[src/rtl/seven_seg_scanner.sv]
// Multiplexed 4-digit common-anode seven-segment driver with per-slot blanking and a double-buffered value.
// Optional leading-zero suppression is enabled by defining LEADING_ZERO_BLANK_EN.
module seven_seg_scanner #(
  parameter int CLK_DIV      = 50000,
  parameter int BLANK_CYCLES = 500
) (
  input  logic        Clk,
  input  logic        Reset,
  input  logic        load,
  input  logic [15:0] value,
  input  logic [3:0]  dp_mask,
  output logic [6:0]  seg,
  output logic        dp,
  output logic [3:0]  an,
  output logic        pending
);

  localparam int CW = (CLK_DIV > 2) ? $clog2(CLK_DIV) : 1;
  localparam logic [CW-1:0] CNT_LAST  = CW'(CLK_DIV - 1);
  localparam logic [CW-1:0] BLANK_END = CW'(BLANK_CYCLES);

  logic [CW-1:0] cnt;
  logic [1:0]    digit;
  logic [15:0]   pend_val;
  logic [3:0]    pend_dp;
  logic [15:0]   disp_val;
  logic [3:0]    disp_dp;
  logic          tick;
  logic          frame_end;
  logic          blank_phase;
  logic          show;
  logic [3:0]    cur_nib;

  function automatic logic [6:0] hex7(input logic [3:0] h);
    logic [6:0] s;
    case (h)
      4'h0: s = 7'b1000000;
      4'h1: s = 7'b1111001;
      4'h2: s = 7'b0100100;
      4'h3: s = 7'b0110000;
      4'h4: s = 7'b0011001;
      4'h5: s = 7'b0010010;
      4'h6: s = 7'b0000010;
      4'h7: s = 7'b1111000;
      4'h8: s = 7'b0000000;
      4'h9: s = 7'b0010000;
      4'hA: s = 7'b0001000;
      4'hB: s = 7'b0000011;
      4'hC: s = 7'b1000110;
      4'hD: s = 7'b0100001;
      4'hE: s = 7'b0000110;
      default: s = 7'b0001110;
    endcase
    return s;
  endfunction

  assign tick        = (cnt == CNT_LAST);
  assign frame_end   = tick && (digit == 2'd3);
  assign blank_phase = (cnt < BLANK_END);
  assign cur_nib     = disp_val[{digit, 2'b00} +: 4];

`ifdef LEADING_ZERO_BLANK_EN
  logic [1:0] msd;

  always_comb begin
    msd = 2'd0;
    if (disp_val[15:12] != 4'h0)     msd = 2'd3;
    else if (disp_val[11:8] != 4'h0) msd = 2'd2;
    else if (disp_val[7:4] != 4'h0)  msd = 2'd1;
  end

  // Digit 0 always passes since msd never drops below 0.
  assign show = (digit <= msd);
`else
  assign show = 1'b1;
`endif

  always_ff @(posedge Clk or posedge Reset) begin
    if (Reset) begin
      cnt   <= '0;
      digit <= 2'd0;
    end else if (tick) begin
      cnt   <= '0;
      digit <= digit + 2'd1;
    end else begin
      cnt   <= cnt + CW'(1);
    end
  end

  // A load on the frame-boundary cycle lands in pending after the old contents move out.
  always_ff @(posedge Clk or posedge Reset) begin
    if (Reset) begin
      pend_val <= 16'h0000;
      pend_dp  <= 4'h0;
      disp_val <= 16'h0000;
      disp_dp  <= 4'h0;
      pending  <= 1'b0;
    end else begin
      if (frame_end && pending) begin
        disp_val <= pend_val;
        disp_dp  <= pend_dp;
        pending  <= 1'b0;
      end
      if (load) begin
        pend_val <= value;
        pend_dp  <= dp_mask;
        pending  <= 1'b1;
      end
    end
  end

  always_ff @(posedge Clk or posedge Reset) begin
    if (Reset) begin
      an  <= 4'b1111;
      seg <= 7'b1111111;
      dp  <= 1'b1;
    end else if (blank_phase || !show) begin
      an  <= 4'b1111;
      seg <= 7'b1111111;
      dp  <= 1'b1;
    end else begin
      an  <= ~(4'b0001 << digit);
      seg <= hex7(cur_nib);
      dp  <= ~disp_dp[digit];
    end
  end

endmodule
[config.mk]
export PLATFORM = ihp-sg13g2
export DESIGN_NAME = seven_seg_scanner
export DESIGN_NICKNAME = d
export VERILOG_FILES = /design/src/rtl/seven_seg_scanner.sv
export SDC_FILE = /design/constraint.sdc
export NUM_CORES = 1
export LEC_CHECK = 0
export BUFFER_PORTS_ARGS = -buffer_cell sg13g2_buf_1
export CORE_MARGIN = 35
export CORE_UTILIZATION = 60
export DETAILED_ROUTE_END_ITERATION = 10
export MAX_ROUTING_LAYER = Metal4
export PLACE_DENSITY_LB_ADDON = 0.25
export SYNTH_ARGS = -nofsm -noshare
export SYNTH_HDL_FRONTEND = slang
export SYNTH_SLANG_ARGS = --single-unit
[constraint.sdc]
create_clock -name Clk -period 2.3 [get_ports Clk]
set_input_delay 0.115 -clock Clk [delete_from_list [all_inputs] [get_ports Clk]]
set_output_delay 0.115 -clock Clk [all_outputs]
set_load 0.01 [all_outputs]
==> qor_table.md, run 1 <==
| Parameter | This run |
| --- | --- |
| Arrival time worst endpoint | 2.00 ns |
| Number of endpoints with negative hold slack in the final report | 0 |
| Antenna cells | 0 |
| Via-to-Cell Ratio | 5.94 |
| Cell types with the largest area share after synthesis | sg13g2_dfrbpq_1 62%, sg13g2_mux2_1 13%, sg13g2_mux4_1 3.4%, sg13g2_xnor2_1 3.1%, sg13g2_inv_1 2.3% |
| Type of destination of the critical path | register |
| Post-synthesis cell count | 239 |
| Finished Layout Cells | 330 |
| Share of synthesized area occupied by flip-flops and latches | 62.2% |
| Number of nets still failing antenna checks after routing | 0 |
| Number of sinks handled by clock tree synthesis | 71 |
| Critical Path RT | 2.51 ns |
| Max Cap Violations | 0 |
| Slack of the worst reg-to-reg path | 0.51 ns |
| Reg-to-Reg End | disp_val[1] |
| Well Taps | 0 |
| Ratio of cells with drive above 1 in the final layout | 5.76% |
| Min-Delay Path Class | input port to asynchronous set/reset pin |
| Post-synthesis compound-gate area fraction | 3.50% |
| First-pass iteration count of the detailed router | 4 |
| TritonCTS clock tree | built |
| HPWL after detailed placement | 6050 um |
| Placeable core region | 0.00875 mm^2 |
| Xor and xnor fraction of the mapped netlist area | 3.89% |
| Violations in the final reports | fanout limit |
| Fill cell instance count of the final layout | 332 |
| Post-synthesis share of cell area spent on and, or, nand and nor gates | 9.38% |
| P per Cell Area | 395 mW/mm^2 |
| Worst setup SP type | register |
| Commonest cells after routing, fill and taps aside | 71 x sg13g2_dfrbpq_1, 55 x sg13g2_buf_1, 41 x sg13g2_mux2_1 |
| Routed wire length per instance | 25.5 um |
| Worst IR drop on VDD | 0.00226 V |
| Number of buffers inserted to repair setup after CTS | 0 |
| Area of the die | 0.0277 mm^2 |
| Share of the synthesized area in the top cell type | 62.2% |
| GRT Residual Overflow | 0 |
| I/O pin count | 36 |
| Endpoints failing setup | 0 |
| Path depth of the worst reg2reg path | 5 |
| Starting density of the core | 63.9% |
| Area taken by flip-flops and latches | 0.00348 mm^2 |
| Mux share of post-synthesis cell area | 17.1% |
| First DRT Iteration DRCs | 121 |
| First-pass GRT wire length | 13400 um |
| Maximum number of pins on one net before global-route repair | 17 |
| Finished Cell Area | 0.00667 mm^2 |
| Vias in the first global route | 2115 |
| DRC violations left | 0 |
| Result of the run | finished with violations |
| Leading cell type in the layout, fill and taps excluded | sg13g2_dfrbpq_1 |
| Fin Hold WS | 0.0656 ns |
| Top FF cell, synth | sg13g2_dfrbpq_1 |
| Area taken by multi-input logic gates | 0.00189 mm^2 |
| Die boundary height | 167 um |
| Pins over their fanout limit | 1 |
| Sum of routed wire length over all layers | 8410 um |
| Fmax | 558 MHz |
| Summed negative setup slack over all endpoints | 0 ns |
| Area added between synthesis and finish | 19.2% |
| Number of antenna violations at the first check in global routing | 0 |
| Clock root buffer master | sg13g2_buf_4 |
| Inserted Clock Buffers | 17 |
| Level count of the clock H-tree | 4 |
| Dominant combinational cell family by area after synthesis | multiplexers |
| Synthesized Nets | 262 |
| Slew at the pin closest to its max-slew limit | 0.459 ns |
| RSZ-0062 raised after global routing | no |
| Final critical delay including setup and external delays | 1.79 ns |
| Number of placement rows | 24 |
| Total global-route track usage | 5.85% |
| Leakage power summed over all cells | 180 nW |
| Worst rel slew slack | 81.7% |
| Critical Path Fanout Max | 8 |
| Number of synthesized register bits | 71 |
| Max-slew violation count | 0 |
| # port buffers | 35 |
| Final #Nets | 346 |
| Setup Crit Path Kind | register to register |
| Post-place instance area | 0.00590 mm^2 |
| Total placed cells including tap cells | 284 |
| Synthesized area | 0.00559 mm^2 |
| Warning count from the yosys run | 1 |
| Critical register-to-register path startpoint | cnt[1] |
| Overall die width | 167 um |
| Vias post-DR | 1960 |
| Post-synthesis area per instance | 23.4 um^2 |
| Cell taking the most area after synthesis | sg13g2_dfrbpq_1 |
| Distinct cell type count after synthesis | 27 |
| Maximum count of clock buffers along a single path | 2 |
| Register clock-pin slew on the reported worst setup and hold paths | 0.03 ns |
| Routability cong. | 0.615 |
| Clock Skews | 0.00537 ns |
| Worst Setup Slack post-DPL | 0.501 ns |
| Worst skew pair latency | 0.33 ns |
| Tcrit/Tclk final | 77.9% |
| Final worst slack | 0.508 ns |
[power by group]
part	switching, W	internal, W	total, W
clock	0.000322	0.000535	0.000857
sequential	0.0000122	0.00169	0.00170
combinational	0.0000293	0.0000471	0.0000765
total	0.000364	0.00227	0.00264
[what timing repair did]
item | CTS | global route
gates resized for setup | 0 | 0
hold buffers | 20 | 0
hold endpoints to repair | 20 | 0
[synthesized netlist by cell type (all sizes together), types with 6 or more instances]
| library cell | n |
|---|---|
| nand2 | 6 |
| nor2 | 6 |
| inv | 24 |
| mux2 | 42 |
| nand3 | 9 |
| dfrbpq | 71 |
| buf | 10 |
| nor3 | 6 |
| xnor2 | 12 |
| nor4 | 7 |
| nor2b | 6 |
[per-layer routing]
layer | GRT usage (%) | wire length [um]
Metal2 | 10.1 | 4440
Metal3 | 7.08 | 3810
Metal4 | 0 | 163
Metal5 | - | 0
[state kept, by name (all words and copies together), names as in the netlist]
name,cells
disp_val,16
digit,2
an,4
disp_dp,4
pend_dp,4
dp,1
pending,1
cnt,16
pend_val,16
seg,7
[how the worst max path moves through the flow]
stage | start | endpoint | slack, ns | cells past startpoint
5_1_grt | cnt[0] | disp_val[3] | 0.35 | 5
4_1_cts | cnt[1] | disp_val[1] | 0.49 | 5
6_report | cnt[1] | disp_val[1] | 0.51 | 5
3_5_place_dp | cnt[2] | disp_val[1] | 0.50 | 5
2_1_floorplan | Reset | an[0] | 0.74 | 1
3_3_place_gp | cnt[1] | disp_val[9] | 0.56 | 5
[logic make-up after synthesis]
family	after synthesis
AO/OA/AOI/OAI	17
XOR/XNOR	15
buffers and inverters	34
flip-flops	71
multiplexers	47
AND/OR/NAND/NOR	55
[stage by stage]
stage,total power (W),utilization (%)
floorplan,0.00175,-
global placement,0.00177,67.4
detailed placement,0.00177,67.4
CTS,0.00265,76.2
global route,0.00270,76.2
finish,0.00264,76.2
[worst max-delay path, cell delays in order (launching register included)]
cell and delay, ns:
sg13g2_dfrbpq_1 0.23, sg13g2_nand4_1 0.28, sg13g2_nor4_2 0.27, sg13g2_nand4_1 0.46, sg13g2_buf_1 0.27, sg13g2_mux2_1 0.17
[layout make-up]
type / count / share of cell area [%]
Inverter: 24 / 1.96
Sequential cell: 71 / 52.2
Clock buffer: 17 / 5.88
Clock inverter: 9 / 0.735
Timing Repair Buffer: 75 / 10.9
Multi-Input combinational cell: 134 / 28.4
No activity file was read; power rests on OpenSTA's default activity.
==> run 2, diff against run 1 <==
--- a/config.mk
+++ b/config.mk
@@ -7,7 +7,7 @@
 export LEC_CHECK = 0
 export BUFFER_PORTS_ARGS = -buffer_cell sg13g2_buf_1
 export CORE_MARGIN = 35
-export CORE_UTILIZATION = 60
+export CORE_UTILIZATION = 52
 export DETAILED_ROUTE_END_ITERATION = 10
 export MAX_ROUTING_LAYER = Metal4
 export PLACE_DENSITY_LB_ADDON = 0.25
==> constraint.sdc (replaced) <==
create_clock -name Clk -period 1.6 [get_ports Clk]
set_input_delay 0.08 -clock Clk [delete_from_list [all_inputs] [get_ports Clk]]
set_output_delay 0.08 -clock Clk [all_outputs]
set_load 0.01 [all_outputs]
==> qor_table.md, run 2 (synthesis results as in run 1) <==
| Parameter | This run | Delta |
| --- | --- | --- |
| Clock root buffer master | sg13g2_buf_4 | unchanged |
| Share of total power in the clock network | 32.5% | about the same |
| TritonCTS clock tree | built | unchanged |
| Maximum count of clock buffers along a single path | 2 | unchanged |
| Path depth of the worst reg2reg path | 5 | unchanged |
| Result of the run | finished with violations | unchanged |
| Area taken by flip-flops and latches | 0.00348 mm^2 | unchanged |
| Routed wire length per instance | 24.4 um | was 25.5 um |
| HPWL after detailed placement | 6080 um | was 6050 um |
| Final #Nets | 352 | was 346 |
| Gate power share | 2.9% | about the same |
| Finished Cell Area | 0.00672 mm^2 | was 0.00667 mm^2 |
| Final worst slack | 0.193 ns | was 0.508 ns |
| Overall die width | 174 um | was 167 um |
| Placeable core region | 0.0101 mm^2 | was 0.00875 mm^2 |
| Number of sinks handled by clock tree synthesis | 71 | unchanged |
| Fin Hold WS | 0.0682 ns | was 0.0656 ns |
| Portion of total power attributed to sequential cells | 64.6% | about the same |
| Tcrit/Tclk final | 87.9% | was 77.9% |
| Total global-route track usage | 5.31% | was 5.85% |
| Inserted Clock Buffers | 17 | unchanged |
| First-pass iteration count of the detailed router | 4 | unchanged |
| Routability cong. | 0.611 | was 0.615 |
| Worst setup SP type | register | unchanged |
| Max-slew violation count | 0 | unchanged |
| Reg-to-Reg End | disp_val[5] | was disp_val[1] |
| Final critical delay including setup and external delays | 1.41 ns | was 1.79 ns |
| Violations in the final reports | fanout limit | unchanged |
| Finished Layout Cells | 336 | was 330 |
| Clock Skews | 0.00359 ns | was 0.00537 ns |
| Slack of the worst reg-to-reg path | 0.19 ns | was 0.51 ns |
| Sum of routed wire length over all layers | 8190 um | was 8410 um |
| Arrival time worst endpoint | 1.61 ns | was 2.00 ns |
| Fill cell instance count of the final layout | 467 | was 332 |
| Via-to-Cell Ratio | 5.75 | was 5.94 |
| Number of buffers inserted to repair setup after CTS | 0 | unchanged |
| DRC violations left | 0 | unchanged |
| Max Cap Violations | 0 | unchanged |
| Leakage power summed over all cells | 259 nW | was 180 nW |
| RSZ-0062 raised after global routing | no | unchanged |
| Summed negative setup slack over all endpoints | 0 ns | unchanged |
| Vias in the first global route | 2134 | was 2115 |
| Area added between synthesis and finish | 20.2% | was 19.2% |
| Type of destination of the critical path | register | unchanged |
| Critical Path RT | 1.81 ns | was 2.51 ns |
| # port buffers | 35 | unchanged |
| Well Taps | 0 | unchanged |
| Number of nets still failing antenna checks after routing | 0 | unchanged |
| Leading cell type in the layout, fill and taps excluded | sg13g2_dfrbpq_1 | unchanged |
| P per Cell Area | 564 mW/mm^2 | was 395 mW/mm^2 |
| Worst skew pair latency | 0.33 ns | about the same |
| First-pass GRT wire length | 13300 um | was 13400 um |
| Worst hold stages | 2 |  |
| I/O pin count | 36 | unchanged |
| Post-place instance area | 0.00595 mm^2 | was 0.00590 mm^2 |
| Worst IR drop on VDD | 0.00542 V | was 0.00226 V |
| Antenna cells | 0 | unchanged |
| Largest registers | cnt: 16 flops, disp_val: 16 flops, pend_val: 16 flops | unchanged |
| Ratio of cells with drive above 1 in the final layout | 7.14% | was 5.76% |
| Level count of the clock H-tree | 4 | unchanged |
| Endpoint of the worst hold path | pend_val[13] |  |
| Starting density of the core | 55.1% | was 63.9% |
| Worst rel slew slack | 85.4% | was 81.7% |
| Critical Path Fanout Max | 6 | was 8 |
| Slew at the pin closest to its max-slew limit | 0.366 ns | was 0.459 ns |
| Register clock-pin slew on the reported worst setup and hold paths | 0.03 ns | about the same |
| Vias post-DR | 1933 | was 1960 |
| Total placed cells including tap cells | 290 | was 284 |
| GRT Residual Overflow | 0 | unchanged |
| Net switching power figure | 0.000522 W | was 0.000364 W |
| Startpoint of the worst hold path | load |  |
| Commonest cells after routing, fill and taps aside | 71 x sg13g2_dfrbpq_1, 56 x sg13g2_buf_1, 41 x sg13g2_mux2_1 | was 71 x sg13g2_dfrbpq_1, 55 x sg13g2_buf_1, 41 x sg13g2_mux2_1 |
| Number of placement rows | 26 | was 24 |
| Endpoints failing setup | 0 | unchanged |
| Number of antenna violations at the first check in global routing | 0 | unchanged |
| Switching share of total power | 13.8% | about the same |
| Launching element of the worst setup path | cnt[10] | was cnt[1] |
| Worst Setup Slack post-DPL | 0.218 ns | was 0.501 ns |
| Pins over their fanout limit | 1 | unchanged |
| Area taken by multi-input logic gates | 0.00189 mm^2 | unchanged |
| Setup Crit Path Kind | register to register | unchanged |
| Maximum number of pins on one net before global-route repair | 17 | unchanged |
| Area of the die | 0.0302 mm^2 | was 0.0277 mm^2 |
| Min-Delay Path Class | input port to register | was input port to asynchronous set/reset pin |
| Cell internal power dissipation | 0.00327 W | was 0.00227 W |
| Die boundary height | 174 um | was 167 um |
| Critical register-to-register path startpoint | cnt[10] | was cnt[1] |
| Number of endpoints with negative hold slack in the final report | 0 | unchanged |
| First DRT Iteration DRCs | 53 | was 121 |
| Fmax | 711 MHz | was 558 MHz |
run 2: what timing repair did:
action,in CTS,in global routing
hold buffers,20,0
hold endpoints to repair,20,0
resized for setup,0,0
run 2: worst max-delay path: stages, from the launching register on:
cell and delay, ns:
sg13g2_dfrbpq_1 0.21, sg13g2_or4_1 0.25, sg13g2_nor4_2 0.20, sg13g2_nand4_1 0.27, sg13g2_buf_1 0.20, sg13g2_mux2_1 0.17
run 2: worst max path at each step:
| stage | to | cells past startpoint |
|---|---|---|
| after floorplan | an[0] | 1 |
| after global placement | disp_val[3] | 5 |
| after detailed placement | disp_val[10] | 5 |
| after CTS | disp_val[10] | 5 |
| after global routing | disp_val[5] | 5 |
| final | disp_val[5] | 5 |
run 2: stage by stage:
stage,total power (W),util [%]
detailed placement,0.00255,58.7
finish,0.00379,66.3
floorplan,0.00252,-
global placement,0.00255,58.7
global route,0.00389,66.3
CTS,0.00381,66.3
run 2: routing by layer:
layer   wire length (um)  vias to the layer above  GRT usage [%]
Metal4                23                        0              0
Metal3              3860                        9           6.56
Metal5                 0                        -              -
Metal1                 -                     1089              -
Metal2              4300                      835           9.02
run 2: area by class of cell:
class	count	area share (%)
repair buffers	81	11.6
flip-flops and latches	71	51.8
inverters	24	1.94
clock inverters	9	0.729
clock buffers	17	5.83
multi-input cells	134	28.2
run 2: power by group through the flow:
stage	combinational, W	clock (W)	sequential [W]
5_1_grt	0.000121	0.00132	0.00245
2_1_floorplan	0.0000535	0	0.00247
6_report	0.000111	0.00123	0.00245
3_3_place_gp	0.0000792	0	0.00247
3_5_place_dp	0.0000809	0	0.00247
4_1_cts	0.000110	0.00126	0.00245
